==> config.mk <==
export PLATFORM = asap7
export DESIGN_NAME = uart_tx_arbiter
export DESIGN_NICKNAME = d
export VERILOG_FILES = /design/src/rtl/uart_tx_arbiter.sv
export SDC_FILE = /design/constraint.sdc
export NUM_CORES = 1
export LEC_CHECK = 0
export ABC_CLOCK_PERIOD_IN_PS = 425
export BUFFER_PORTS_ARGS = -buffer_cell BUFx2_ASAP7_75t_R
export CORE_UTILIZATION = 51
export CORNER = TC
export CTS_CLUSTER_SIZE = 20
export DETAILED_ROUTE_END_ITERATION = 16
export PLACE_DENSITY = 0.81
export SYNTH_ARGS = -nofsm -noshare
export SYNTH_HDL_FRONTEND = slang
export SYNTH_SLANG_ARGS = --single-unit
==> constraint.sdc <==
# times in ps, capacitances in fF
create_clock -name CLK -period 425 [get_ports CLK]
set_clock_uncertainty 20 [all_clocks]
set_input_delay 21.25 -clock CLK [delete_from_list [all_inputs] [get_ports CLK]]
set_output_delay 21.25 -clock CLK [all_outputs]
set_load 10 [all_outputs]
==> src/rtl/uart_tx_arbiter.sv <==
// uart_tx_arbiter: round-robin arbiter that shares one 8N1 UART byte
// transmitter between N_REQ byte-stream requesters.
//   - A grant is held for a whole packet, so bytes from different owners never interleave.
//   - A byte is issued only while the transmitter reports IDLE.
//   - Each byte is acknowledged to its owner with a one-cycle ACK.
// Optional feature: define UART_ARB_BURST_LIMIT_EN to release the grant after
// MAX_BURST bytes even if the packet is not finished.
// Ports:
//   CLK, RST           clock, synchronous active-high reset
//   REQ[N_REQ]         per-requester request, held while a byte is presented
//   REQ_DATA[8*N_REQ]  byte of requester i on bits [8i+7:8i]
//   REQ_LAST[N_REQ]    presented byte closes its packet
//   GRANT[N_REQ]       one-hot owner of the transmitter, 0 when free
//   ACK[N_REQ]         one-cycle pulse, presented byte taken
//   TX_DATA[8]         byte to transmitter DATA
//   TX_DATA_READY      one-cycle send strobe to transmitter DATA_READY
//   TX_IDLE            transmitter IDLE
//   BUSY               arbiter not in S_IDLE
module uart_tx_arbiter #(
    parameter int unsigned N_REQ     = 4,
    parameter int unsigned MAX_BURST = 16
) (
    input  logic               CLK,
    input  logic               RST,
    input  logic [N_REQ-1:0]   REQ,
    input  logic [8*N_REQ-1:0] REQ_DATA,
    input  logic [N_REQ-1:0]   REQ_LAST,
    output logic [N_REQ-1:0]   GRANT,
    output logic [N_REQ-1:0]   ACK,
    output logic [7:0]         TX_DATA,
    output logic               TX_DATA_READY,
    input  logic               TX_IDLE,
    output logic               BUSY
);

    localparam int unsigned IDX_W = $clog2(N_REQ);

    if (N_REQ < 2 || N_REQ > 8) begin : g_bad_n_req
        $error("uart_tx_arbiter: N_REQ must be in 2..8");
    end
    if (MAX_BURST < 1) begin : g_bad_max_burst
        $error("uart_tx_arbiter: MAX_BURST must be >= 1");
    end

    typedef enum logic [1:0] {
        S_IDLE  = 2'd0,
        S_GRANT = 2'd1,
        S_SEND  = 2'd2,
        S_WAIT  = 2'd3
    } state_t;

    state_t             state_q, state_d;
    logic [IDX_W-1:0]   gidx_q, gidx_d;     // index of current owner
    logic [IDX_W-1:0]   ptr_q, ptr_d;       // round-robin search start
    logic               last_q, last_d;     // byte in flight closes the packet
    logic               burst_hit_c;

    logic               arb_hit;
    logic [IDX_W-1:0]   arb_pick;
    logic [IDX_W-1:0]   arb_cand;

    logic [N_REQ-1:0]   grant_d;
    logic [N_REQ-1:0]   ack_d;
    logic               strobe_d;
    logic [7:0]         tx_data_d;
    logic               busy_d;

`ifdef UART_ARB_BURST_LIMIT_EN
    localparam int unsigned CNT_W = $clog2(MAX_BURST + 1);
    logic [CNT_W-1:0]   burst_q, burst_d;

    assign burst_hit_c = (burst_q >= CNT_W'(MAX_BURST));
`else
    assign burst_hit_c = 1'b0;
`endif

    // Next index modulo N_REQ (N_REQ need not be a power of two).
    function automatic logic [IDX_W-1:0] wrap_inc(input logic [IDX_W-1:0] i);
        if (32'(i) == N_REQ - 1) begin
            return '0;
        end
        return i + IDX_W'(1);
    endfunction

    // First requesting index at or above ptr, wrapping.
    always_comb begin
        arb_hit  = 1'b0;
        arb_pick = '0;
        arb_cand = '0;
        for (int unsigned k = 0; k < N_REQ; k++) begin
            arb_cand = IDX_W'((32'(ptr_q) + k) % N_REQ);
            if (!arb_hit && REQ[arb_cand]) begin
                arb_hit  = 1'b1;
                arb_pick = arb_cand;
            end
        end
    end

    // State and output registers.
    always_ff @(posedge CLK) begin
        if (RST) begin
            state_q       <= S_IDLE;
            gidx_q        <= '0;
            ptr_q         <= '0;
            last_q        <= 1'b0;
            GRANT         <= '0;
            ACK           <= '0;
            TX_DATA_READY <= 1'b0;
            TX_DATA       <= 8'h00;
            BUSY          <= 1'b0;
`ifdef UART_ARB_BURST_LIMIT_EN
            burst_q       <= '0;
`endif
        end else begin
            state_q       <= state_d;
            gidx_q        <= gidx_d;
            ptr_q         <= ptr_d;
            last_q        <= last_d;
            GRANT         <= grant_d;
            ACK           <= ack_d;
            TX_DATA_READY <= strobe_d;
            TX_DATA       <= tx_data_d;
            BUSY          <= busy_d;
`ifdef UART_ARB_BURST_LIMIT_EN
            burst_q       <= burst_d;
`endif
        end
    end

    // Next-state logic.
    always_comb begin
        state_d = state_q;
        gidx_d  = gidx_q;
        ptr_d   = ptr_q;
        last_d  = last_q;
`ifdef UART_ARB_BURST_LIMIT_EN
        burst_d = burst_q;
`endif
        case (state_q)
            S_IDLE: begin
                if (arb_hit) begin
                    gidx_d  = arb_pick;
                    state_d = S_GRANT;
`ifdef UART_ARB_BURST_LIMIT_EN
                    burst_d = '0;
`endif
                end
            end
            S_GRANT: begin
                // Owner dropped REQ: packet abandoned, release.
                if (!REQ[gidx_q]) begin
                    ptr_d   = wrap_inc(gidx_q);
                    state_d = S_IDLE;
                end else if (TX_IDLE) begin
                    last_d  = REQ_LAST[gidx_q];
                    state_d = S_SEND;
`ifdef UART_ARB_BURST_LIMIT_EN
                    if (burst_q != CNT_W'(MAX_BURST)) begin
                        burst_d = burst_q + CNT_W'(1);
                    end
`endif
                end
            end
            S_SEND: begin
                state_d = S_WAIT;
            end
            S_WAIT: begin
                // TX_IDLE has already dropped here; its rise marks byte completion.
                if (TX_IDLE) begin
                    if (last_q || burst_hit_c) begin
                        ptr_d   = wrap_inc(gidx_q);
                        state_d = S_IDLE;
                    end else begin
                        state_d = S_GRANT;
                    end
                end
            end
            default: begin
                state_d = S_IDLE;
            end
        endcase
    end

    // Output values, registered alongside the state.
    always_comb begin
        grant_d   = '0;
        ack_d     = '0;
        strobe_d  = 1'b0;
        tx_data_d = TX_DATA;
        busy_d    = (state_d != S_IDLE);
        if (state_d != S_IDLE) begin
            grant_d[gidx_d] = 1'b1;
        end
        // S_SEND is entered only from S_GRANT, so gidx_d equals gidx_q here.
        if (state_d == S_SEND) begin
            strobe_d       = 1'b1;
            ack_d[gidx_d]  = 1'b1;
            tx_data_d      = REQ_DATA[{gidx_q, 3'b000} +: 8];
        end
    end

endmodule

==> flow_summary_export.csv, run 1 <==
group,metric,value,unit
outcome,status,"finished, final reports clean",
synthesis,synth-simple-area-share,20.74,%
critical_path,slowest_stage,"AND3x1",
synthesis,synth_top_cell_by_area,"DFFHQNx1",
clock_tree,cts_buffers,3,
sta,finalHoldViolCount,0,
power_and_ir_drop,leakagePower,23.52,nW
clock_tree,h-tree-depth,1,
drt,postRouteAntennaNets,0,
synthesis,synth_area_per_cell,0.1181,µm²
clock_tree,cts_max_path_buffers,2,
global_route,grt_first_pass_wirelength,707,µm
global_route,gr-usage-m4,2.413,%
floorplanning,rows,24,
floorplanning,initial_core_util,53.63,%
global_route,grt_max_degree,34,
clock_tree,cts_tree,"done",
sta,finalSetupTns,0,ps
critical_path,worstReg2RegStart,"gidx_q[0]",
critical_path,max_stage_delay,56,ps
synthesis,synth_seq_cells,25,
synthesis,synth_area,23.27,µm²
synthesis,syn_nets,240,
sta,hold_slack,4.386,ps
drt,drc,0,
critical_path,cp-start-kind,"flop",
critical_path,rr_worst_depth,6,
synthesis,synth_cell_types,27,
synthesis,ys_seq_area_share,31.33,%
sta,period_minus_slack,319.0,ps
clock_tree,cts.sinks,25,
placed_design,place_area,28.04,µm²
synthesis,synth_top_area_share,31.33,%
floorplanning,core_area,43.39,µm²
critical_path,crit_path_cell_trace,"BUFx3, INVx1, AO211x2, AND3x1, AND2x4, AND3x2",
layout,layout-drive-gt1-share,48.43,%
critical_path,criticalPathCategory,"flop to flop",
power_and_ir_drop,irDropWorstVdd,1.539,mV
global_route,m3_usage,13.76,%
clock_tree,cts_resized,0,
floorplanning,die-height,8.754,µm
placed_design,dp_hpwl,334.9,µm
critical_path,worst-path-max-fanout,14,
critical_path,cp.arrival,338,ps
synthesis,synth_area_leaders,"DFFHQNx1, OA211x2, INVx1, NAND2x1, AOI211x1",
worst_hold_path,hold_path_class,"input pin to flop",
sta,timing.fmax,3135,MHz
critical_path,startpoint,"gidx_q[0]",
placed_design,pre_cts_ws,109.1,ps
synthesis,yosys_warnings,1,
layout,fin_cells,302,
synthesis,synthXorXnorAreaFrac,0.6892,%
layout,syn2layout_area_growth,22.68,%
layout,fin_util,65.79,%
drt,dr.pass1.iters,3,
global_route,grtUsagem2,13.74,%
floorplanning,die_width,8.754,µm
global_route,track_usage,7.150,%
layout,design_area,28.55,µm²
sta,drv_slew,0,
critical_path,crit_path_end,"ACK[3]",
global_route,grt_pass1_vias,1763,
run,drv_cap,0,
critical_path,rrSetupSlack,106,ps
clock_tree,insertion_delay,49,ps
worst_hold_path,hold_start,"REQ_LAST[2]",
synthesis,synth_comb_area_leader,"compound AO/OA/AOI/OAI gates",
sta,post-route-period-util,75.05,%
critical_path,end_kind,"flop",
power_and_ir_drop,powerDensity,6978,nW/µm²
critical_path,worstPathRequired,444,ps
synthesis,synth-compound-area-share,33.33,%
floorplanning,dieArea,76.63,µm²
placed_design,portBuffers,60,
global_route,grt_overflow,0,
placed_design,place_inst,295,
layout,antenna_cells,0,
sta,setup-violations-final,0,
synthesis,synth-main-ff-cell,"DFFHQNx1",
sta,rsz0062_at_grt,"no",
synthesis,synthAdderAreaFrac,0,%
critical_path,r2r-end,"ACK[3]",
clock_tree,clkTransAtPathRegs,40,ps
clock_tree,cts_setup_buffers,0,
synthesis,synth_cells,197,
placed_design,globalplace.congestion,0.4835,
clock_tree,cts.hold.buffers_added,3,
drt,wl_per_cell,1.368,µm
power_and_ir_drop,p_total,0.1992,mW
floorplanning,ios,61,
drt,vias,1807,
drt,viasPerCell,5.983,
synthesis,synthArstFlopShare,0,%
sta,maxSlewHeadroom,70.65,%
sta,fin_ws,106.0,ps
drt,finalWirelength,413,µm
sta,tightest_slew,93.93,ps
layout,nets,298,
clock_tree,root_buffer,"BUFx2",
global_route,grt.busiest_layer,"M3",
drt,drt-initial-drc-count,38,
## metal layers
metal  vias to the layer above  wire length (µm)
M7                           -                 0
M6                           0                 0
M5                           0                40
M4                          38                37
M3                         100               191
M2                         905               143
M1                         764                 -
## placed cells by master (no fill, tap or decap), types with 2 or more instances in the layout
cell type and count:
BUFx2 67, INVx1 47, DFFHQNx1 25, OA211x2 22
NAND2x1 21, OA21x2 13, AND3x1 10, AOI211x1 10
AND2x2 7, AO21x1 4, OAI21x1 4, AND3x2 4
OR3x1 2, AO211x2 2, AO31x2 2, NAND3x1 2
NOR2x1 2, OR2x2 2, BUFx3 2
## logic make-up after synthesis
| family | Yosys count |
|---|---|
| AND/OR/NAND/NOR | 52 |
| XOR/XNOR | 1 |
| AO/OA/AOI/OAI | 60 |
| buffers and inverters | 59 |
| flip-flops | 25 |
## sequential cells by signal, summed over array words and instances (netlist names)
| signal | cells |
|---|---|
| gidx_q | 2 |
| BUSY | 1 |
| ACK | 4 |
| ptr_q | 2 |
| GRANT | 4 |
| state_q | 2 |
| last_q | 1 |
| TX_DATA_READY | 1 |
| TX_DATA | 8 |
## area by class of cell
| class | count | area [µm²] |
|---|---|---|
| multi-input cells | 113 | 12.74 |
| inverters | 47 | 2.056 |
| clock buffers | 4 | 0.2916 |
| flip-flops and latches | 25 | 7.290 |
| well taps | 48 | 1.400 |
| fillers | 260 | 14.84 |
| repair buffers | 65 | 4.768 |
## how the worst min path moves through the flow
stage,endpoint,slack (ps),cells past startpoint
2_1_floorplan,TX_DATA[0],20,2
3_3_place_gp,TX_DATA[5],34,2
3_5_place_dp,TX_DATA[6],35,2
4_1_cts,last_q,3,5
5_1_grt,last_q,3,5
6_report,last_q,4,5
## cells in the mapped netlist, types with 3 or more instances
cell	instances
AOI211x1	10
BUFx6f	3
NAND2x1	21
AND3x2	4
BUFx3	3
OAI21x1	4
BUFx2	5
OA211x2	22
INVx1	47
AND2x2	7
DFFHQNx1	25
OA21x2	13
AND3x1	10
AO21x1	4
## report_power, final
group	internal [mW]	switching [mW]
clock	0.00964	0.0199
combinational	0.0361	0.0477
sequential	0.0800	0.00582
## critical path, delay by kind of cell (launching register included)
kind,cells,cell delay (ps)
AOI/OAI and AO/OA,1,44
buffers and inverters,2,68
and+or+nand+nor,3,118
DFF,1,56
(Power assumes the default switching activity.)
==> run 2, diff against run 1 <==
--- a/config.mk
+++ b/config.mk
@@ -5,13 +5,14 @@
 export SDC_FILE = /design/constraint.sdc
 export NUM_CORES = 1
 export LEC_CHECK = 0
-export ABC_CLOCK_PERIOD_IN_PS = 425
+export ABC_AREA = 1
+export ABC_CLOCK_PERIOD_IN_PS = 310
 export BUFFER_PORTS_ARGS = -buffer_cell BUFx2_ASAP7_75t_R
 export CORE_UTILIZATION = 51
 export CORNER = TC
 export CTS_CLUSTER_SIZE = 20
 export DETAILED_ROUTE_END_ITERATION = 16
-export PLACE_DENSITY = 0.81
+export PLACE_DENSITY = 0.8
 export SYNTH_ARGS = -nofsm -noshare
 export SYNTH_HDL_FRONTEND = slang
 export SYNTH_SLANG_ARGS = --single-unit
==> constraint.sdc (replaced) <==
# times in ps, capacitances in fF
create_clock -name CLK -period 310 [get_ports CLK]
set_clock_uncertainty 20 [all_clocks]
set_input_delay 15.5 -clock CLK [delete_from_list [all_inputs] [get_ports CLK]]
set_output_delay 15.5 -clock CLK [all_outputs]
set_load 10 [all_outputs]
==> run 2 against run 1 <==
Compared with the run above:
- the flow now finishes with violations (negative setup slack)
- die area up 7.8%
- final cell count up 24%
- highest routed layer unchanged
- area after synthesis up 10%
- largest cell class unchanged
- critical endpoint is now GRANT[2]
- via count up 18%
- clock-buffer cell count unchanged
- global-route usage up 1.0 points
- critical path type unchanged
- non-clock buffer count up 38
- critical path depth up 4
==> flow_summary_export.csv, run 2 <==
group,metric,value,unit
layout,final_cell_mix,"BUFx2, INVx1, OA21x2",
sta,maxSlewHeadroom,63.99,%
clock_tree,cts_setup_buffers,0,
synthesis,synth_cells,226,
clock_tree,cts.sinks,25,
synthesis,synth-compound-area-share,31.40,%
synthesis,synth_top_area_share,28.44,%
worst_hold_path,hold_end,"TX_DATA[0]",
layout,syn2layout_area_growth,34.47,%
layout,layout_commonest_cell,"BUFx2",
power_and_ir_drop,swShare,46.40,%
sta,drv_slew,0,
critical_path,max_stage_delay,84,ps
synthesis,synth_comb_area_leader,"compound AO/OA/AOI/OAI gates",
floorplanning,die-height,9.089,µm
synthesis,synth.most_common_cell,"INVx1",
synthesis,ys_seq_area_share,28.44,%
floorplanning,initial_core_util,54.09,%
sta,hold_slack,1.203,ps
power_and_ir_drop,p_total,0.7477,mW
outcome,status,"complete, but fails checks",
placed_design,globalplace.congestion,0.5127,
global_route,grt_max_degree,21,
drt,top_layer,"M5",
sta,post-route-period-util,102.1,%
worst_hold_path,hold_start,"REQ_DATA[8]",
synthesis,synth_area_leaders,"DFFHQNx1, OA21x2, NOR2x1, OAI21x1, INVx1",
floorplanning,ios,61,
synthesis,synthAdderAreaFrac,0,%
synthesis,yosys_warnings,1,
critical_path,crit_buf_inv,2,
critical_path,criticalPathCategory,"flop to flop",
drt,m3WireLength,244,µm
placed_design,portBuffers,60,
synthesis,synth-simple-area-share,27.19,%
global_route,grt_pass1_vias,2091,
critical_path,startpoint,"ptr_q[0]",
synthesis,synth_seq_cells,25,
drt,drc,0,
floorplanning,rows,25,
floorplanning,die_width,9.089,µm
synthesis,synth_cell_types,24,
drt,finalWirelength,516,µm
sta,tightest_slew,115.2,ps
drt,viasPerCell,5.722,
floorplanning,core_area,47.39,µm²
sta,timing.fmax,3160,MHz
power_and_ir_drop,intPower,0.4007,mW
clock_tree,insertion_delay,51,ps
sta,fin_ws,-6.487,ps
sta,rsz0062_at_grt,"yes",
clock_tree,root_buffer,"BUFx2",
sta,setup-violations-final,8,
layout,top_regs,"TX_DATA (8), ACK (4), GRANT (4)",
critical_path,r2r-end,"GRANT[2]",
critical_path,cp-start-kind,"flop",
layout,nets,368,
drt,wl_per_cell,1.380,µm
power_and_ir_drop,irDropWorstVdd,4.543,mV
critical_path,crit_path_cell_trace,"BUFx3, NOR2x1, OAI22x1, NAND2x1, NOR2x1, NOR2x1, OAI21x1, INVx4, OAI21x1, NOR2x1",
outcome,failed_checks,"negative setup slack",
clock_tree,clkTransAtPathRegs,44,ps
drt,wl_m4,46,µm
power_and_ir_drop,switchingPower,0.3470,mW
clock_tree,h-tree-depth,1,
worst_hold_path,hold_path_class,"input pin to flop",
clock_tree,cts_tree,"done",
synthesis,synthArstFlopShare,0,%
run,drv_cap,0,
worst_hold_path,worstHoldPathCells,4,
floorplanning,dieArea,82.61,µm²
layout,regMostFlops,"TX_DATA",
layout,antenna_cells,0,
critical_path,critPathMostFrequentCell,"NOR2x1",
synthesis,ys_top_cells_by_count,"INVx1, OA21x2, DFFHQNx1, NOR2x1, OAI21x1",
critical_path,cp.arrival,336,ps
synthesis,syn_nets,269,
power_and_ir_drop,power_frac_seq,21.1,%
drt,drt-initial-drc-count,24,
sta,finalHoldViolCount,0,
drt,drt-m2-wl,182,µm
critical_path,rrSetupSlack,-6,ps
critical_path,rr_worst_depth,10,
drt,vias,2140,
clock_tree,cts_buffers,3,
drt,postRouteAntennaNets,0,
clock_tree,cts_max_path_buffers,2,
power_and_ir_drop,pwr-share-comb,73.2,%
synthesis,synth_top_cell_by_area,"DFFHQNx1",
global_route,track_usage,8.183,%
synthesis,synth-main-ff-cell,"DFFHQNx1",
sta,period_minus_slack,316.5,ps
layout,largest_register_ffs,8,
power_and_ir_drop,powerDensity,21690,nW/µm²
layout,fin_cells,374,
critical_path,worst-path-max-fanout,7,
critical_path,slowest_stage,"DFFHQNx2",
drt,dr.pass1.iters,2,
synthesis,synthXorXnorAreaFrac,1.934,%
placed_design,place_inst,347,
synthesis,synth_area_per_cell,0.1134,µm²
power_and_ir_drop,power_frac_clock,5.7,%
global_route,grt_overflow,0,
placed_design,dp_hpwl,417.8,µm
critical_path,worstReg2RegStart,"ptr_q[0]",
critical_path,worstPathRequired,330,ps
synthesis,synth_area,25.63,µm²
global_route,grt_first_pass_wirelength,841,µm
power_and_ir_drop,leakagePower,30.45,nW
critical_path,cp_top_family,"simple AND/OR/NAND/NOR gates",
layout,layout-drive-gt1-share,53.70,%
critical_path,end_kind,"flop",
-- run 2: cell type report --
cell class,instances,area [µm²]
Sequential cell,25,7.305
Inverter,43,1.983
Clock buffer,4,0.2916
Fill cell,261,12.92
Multi-Input combinational cell,149,15.51
Tap cell,50,1.458
Timing Repair Buffer,103,7.917
-- run 2: metal layers --
| layer | vias up | GRT usage, % |
|---|---|---|
| M5 | 0 | 4.383 |
| M4 | 37 | 3.206 |
| M1 | 910 | - |
| M3 | 99 | 16.64 |
| M2 | 1094 | 15.69 |
| M6 | 0 | 0 |
| M7 | - | 0 |
-- run 2: worst max path at each step --
stage               end  slack (ps)  cells after the start
2_1_floorplan  GRANT[2]          -6                     11
6_report       GRANT[2]          -6                     10
5_1_grt        GRANT[2]         -21                     10
3_3_place_gp   GRANT[2]        -0.1                     10
4_1_cts        GRANT[2]          -7                     12
3_5_place_dp     ACK[3]          -6                     10
-- run 2: cell families after synthesis --
kind of cell | after synthesis
AO/OA/AOI/OAI | 74
XOR/XNOR | 3
buffers and inverters | 52
flip-flops | 25
AND/OR/NAND/NOR | 72
-- run 2: worst reg2reg max path: cells and delay by family, from the launching register on --
kind                   cells  stage delay, ps
AND/OR/NAND/NOR            5              91
AO/OA/AOI/OAI              3              64
flip-flops                 1              84
buffers and inverters      2              48
-- run 2: per-stage QoR --
step / util [%] / instance area [µm²] / worst slack (ps) / setup TNS (ps)
floorplan: - / 25.66 / -6.159 / -15.37
global placement: 68.58 / 32.50 / -0.1349 / -0.1349
detailed placement: 68.58 / 32.50 / -5.651 / -24.55
CTS: 71.97 / 34.10 / -6.803 / -38.12
global route: 72.74 / 34.47 / -20.50 / -149.0
finish: 72.74 / 34.47 / -6.487 / -35.87
-- run 2: power by group through the flow --
stage / clock [mW] / sequential, mW / combinational, mW
detailed placement: 0 / 0.163 / 0.530
finish: 0.0423 / 0.158 / 0.548
CTS: 0.0424 / 0.158 / 0.542
floorplan: 0 / 0.162 / 0.432
global route: 0.0455 / 0.160 / 0.570
global placement: 0 / 0.163 / 0.525
-- run 2: repair_timing --
| action | in CTS | in global routing |
|---|---|---|
| pin swaps | 0 | 0 |
| hold endpoints to repair | 11 | 3 |
| setup endpoints to repair | 8 | 10 |
| hold buffers | 18 | 5 |
| resized for setup | 0 | 0 |
==> run 3, diff against run 2 <==
--- a/config.mk
+++ b/config.mk
@@ -8,6 +8,7 @@
 export ABC_AREA = 1
 export ABC_CLOCK_PERIOD_IN_PS = 310
 export BUFFER_PORTS_ARGS = -buffer_cell BUFx2_ASAP7_75t_R
+export CORE_ASPECT_RATIO = 0.8
 export CORE_UTILIZATION = 51
 export CORNER = TC
 export CTS_CLUSTER_SIZE = 20
==> run 3 against run 2 <==
Compared with the run above:
- the flow still finishes with violations (negative setup slack)
- critical endpoint is now GRANT[3]
- utilization is 0.076 points lower
- worst setup slack better by 3.4 ps
- final cell count increased by 0.80%
- worst hold slack better by 0.18 ps
- largest power group unchanged
- critical path type unchanged
==> flow_summary_export.csv, run 3 (synthesized netlist as in run 2, its figures left out) <==
group,metric,value,unit
floorplanning,ios,61,
layout,final_cell_mix,"BUFx2, INVx1, OA21x2",
global_route,grt_pass1_vias,2148,
sta,drv_slew,0,
global_route,grt_max_degree,21,
floorplanning,initial_core_util,52.35,%
placed_design,portBuffers,60,
layout,antenna_cells,0,
clock_tree,root_buffer,"BUFx2",
clock_tree,cts_max_path_buffers,2,
layout,top_regs,"TX_DATA (8), ACK (4), GRANT (4)",
drt,vias,2145,
power_and_ir_drop,irDropWorstVdd,9.143,mV
run,drv_cap,0,
drt,drc,0,
clock_tree,cts_tree,"done",
critical_path,rrSetupSlack,-3,ps
drt,drt-initial-drc-count,5,
sta,setup-violations-final,2,
outcome,status,"complete, but fails checks",
sta,finalHoldViolCount,0,
critical_path,criticalPathCategory,"flop to flop",
global_route,grt_overflow,0,
layout,nets,375,
sta,maxSlewHeadroom,68.25,%
placed_design,globalplace.congestion,0.5020,
worst_hold_path,hold_path_class,"input pin to flop",
placed_design,place_area,32.06,µm²
layout,fin_util,72.66,%
power_and_ir_drop,leakagePower,32.19,nW
outcome,failed_checks,"negative setup slack",
layout,design_area,35.58,µm²
drt,dr.pass1.iters,2,
global_route,grt_first_pass_wirelength,859,µm
floorplanning,die_width,9.926,µm
global_route,track_usage,7.961,%
critical_path,cp-start-kind,"flop",
drt,postRouteAntennaNets,0,
layout,layout_commonest_cell,"BUFx2",
layout,multi_input_area,15.75,µm²
sta,fin_ws,-3.127,ps
clock_tree,insertion_delay,52,ps
critical_path,cp.arrival,331,ps
critical_path,worstPathRequired,328,ps
floorplanning,dieArea,82.79,µm²
sta,post-route-period-util,101.0,%
clock_tree,clkTransAtPathRegs,45,ps
clock_tree,h-tree-depth,1,
layout,regMostFlops,"TX_DATA",
floorplanning,rows,23,
sta,period_minus_slack,313.1,ps
clock_tree,cts_buffers,3,
critical_path,end_kind,"flop",
drt,viasPerCell,5.690,
layout,n_fill_cell,267,
layout,layout-drive-gt1-share,56.80,%
clock_tree,cts.sinks,25,
sta,tightest_slew,101.6,ps
layout,register_area,7.319,µm²
placed_design,dp_hpwl,400.8,µm
drt,wl_per_cell,1.393,µm
floorplanning,die-height,8.341,µm
critical_path,worst-path-max-fanout,6,
drt,finalWirelength,525,µm
layout,syn2layout_area_growth,38.79,%
power_and_ir_drop,powerDensity,22650,nW/µm²
sta,rsz0062_at_grt,"yes",
layout,largest_register_ffs,8,
floorplanning,core_area,48.96,µm²
sta,timing.fmax,3194,MHz
## run 3: repair_timing
| action | CTS | global route |
|---|---|---|
| setup endpoints to repair | 8 | 9 |
| hold buffers | 21 | 4 |
| pin swaps | 6 | 4 |
| resized for setup | 6 | 5 |
| hold endpoints to repair | 11 | 2 |
| gates cloned | 1 | 0 |
| setup buffers | 4 | 3 |
## run 3: metal layers
metal,part of all wire (%),wire (µm),vias up,GRT usage [%]
M1,-,-,924,-
M2,35,185,1068,15.74
M3,48,250,118,16.12
M4,11,58,35,3.769
M5,5.9,31,0,3.234
M6,0,0,0,0
M7,0,0,-,0
## run 3: final timing paths
kind	start	to	cells past startpoint
worst min-delay path	REQ_DATA[14]	TX_DATA[6]	4
worst max register to register	ptr_q[0]	GRANT[3]	10
worst min register to register	TX_DATA[3]	TX_DATA[3]	3
worst max-delay path	ptr_q[0]	GRANT[3]	10
## run 3: cell type report
class	count	share of cell area, %
Clock buffer	4	1.844
Inverter	43	5.738
Multi-Input combinational cell	149	44.26
Sequential cell	25	20.57
Tap cell	46	3.770
Timing Repair Buffer	110	23.81
## run 3: worst max-delay path: stages (launching register included)
cell      delay (ps)
DFFHQNx2          73
BUFx6f            28
XNOR2x2           36
OAI21x1           19
NAND2x2           21
INVx2              9
NOR2x1            11
NOR2x1            12
OAI21x1           29
OAI21x1           25
NOR2x1            13
## run 3: power by group
group | switching [mW] | internal (mW)
registers | 0.0145 | 0.143
clock network | 0.0308 | 0.0420
logic | 0.312 | 0.263
total | 0.357 | 0.448
## run 3: stage by stage
| stage | setup slack [ps] | instances | power, mW | hold WS (ps) | TNS (ps) |
|---|---|---|---|---|---|
| after floorplan | -6.159 | 226 | 0.5940 | 4.733 | -15.37 |
| after global placement | 2.401 | 340 | 0.6725 | 23.64 | 0 |
| after detailed placement | -2.229 | 340 | 0.6767 | 24.44 | -3.984 |
| after CTS | -2.094 | 370 | 0.7861 | 0.3538 | -4.376 |
| after global routing | -13.95 | 377 | 0.8340 | 0.9827 | -72.82 |
| final | -3.127 | 377 | 0.8057 | 1.380 | -5.917 |
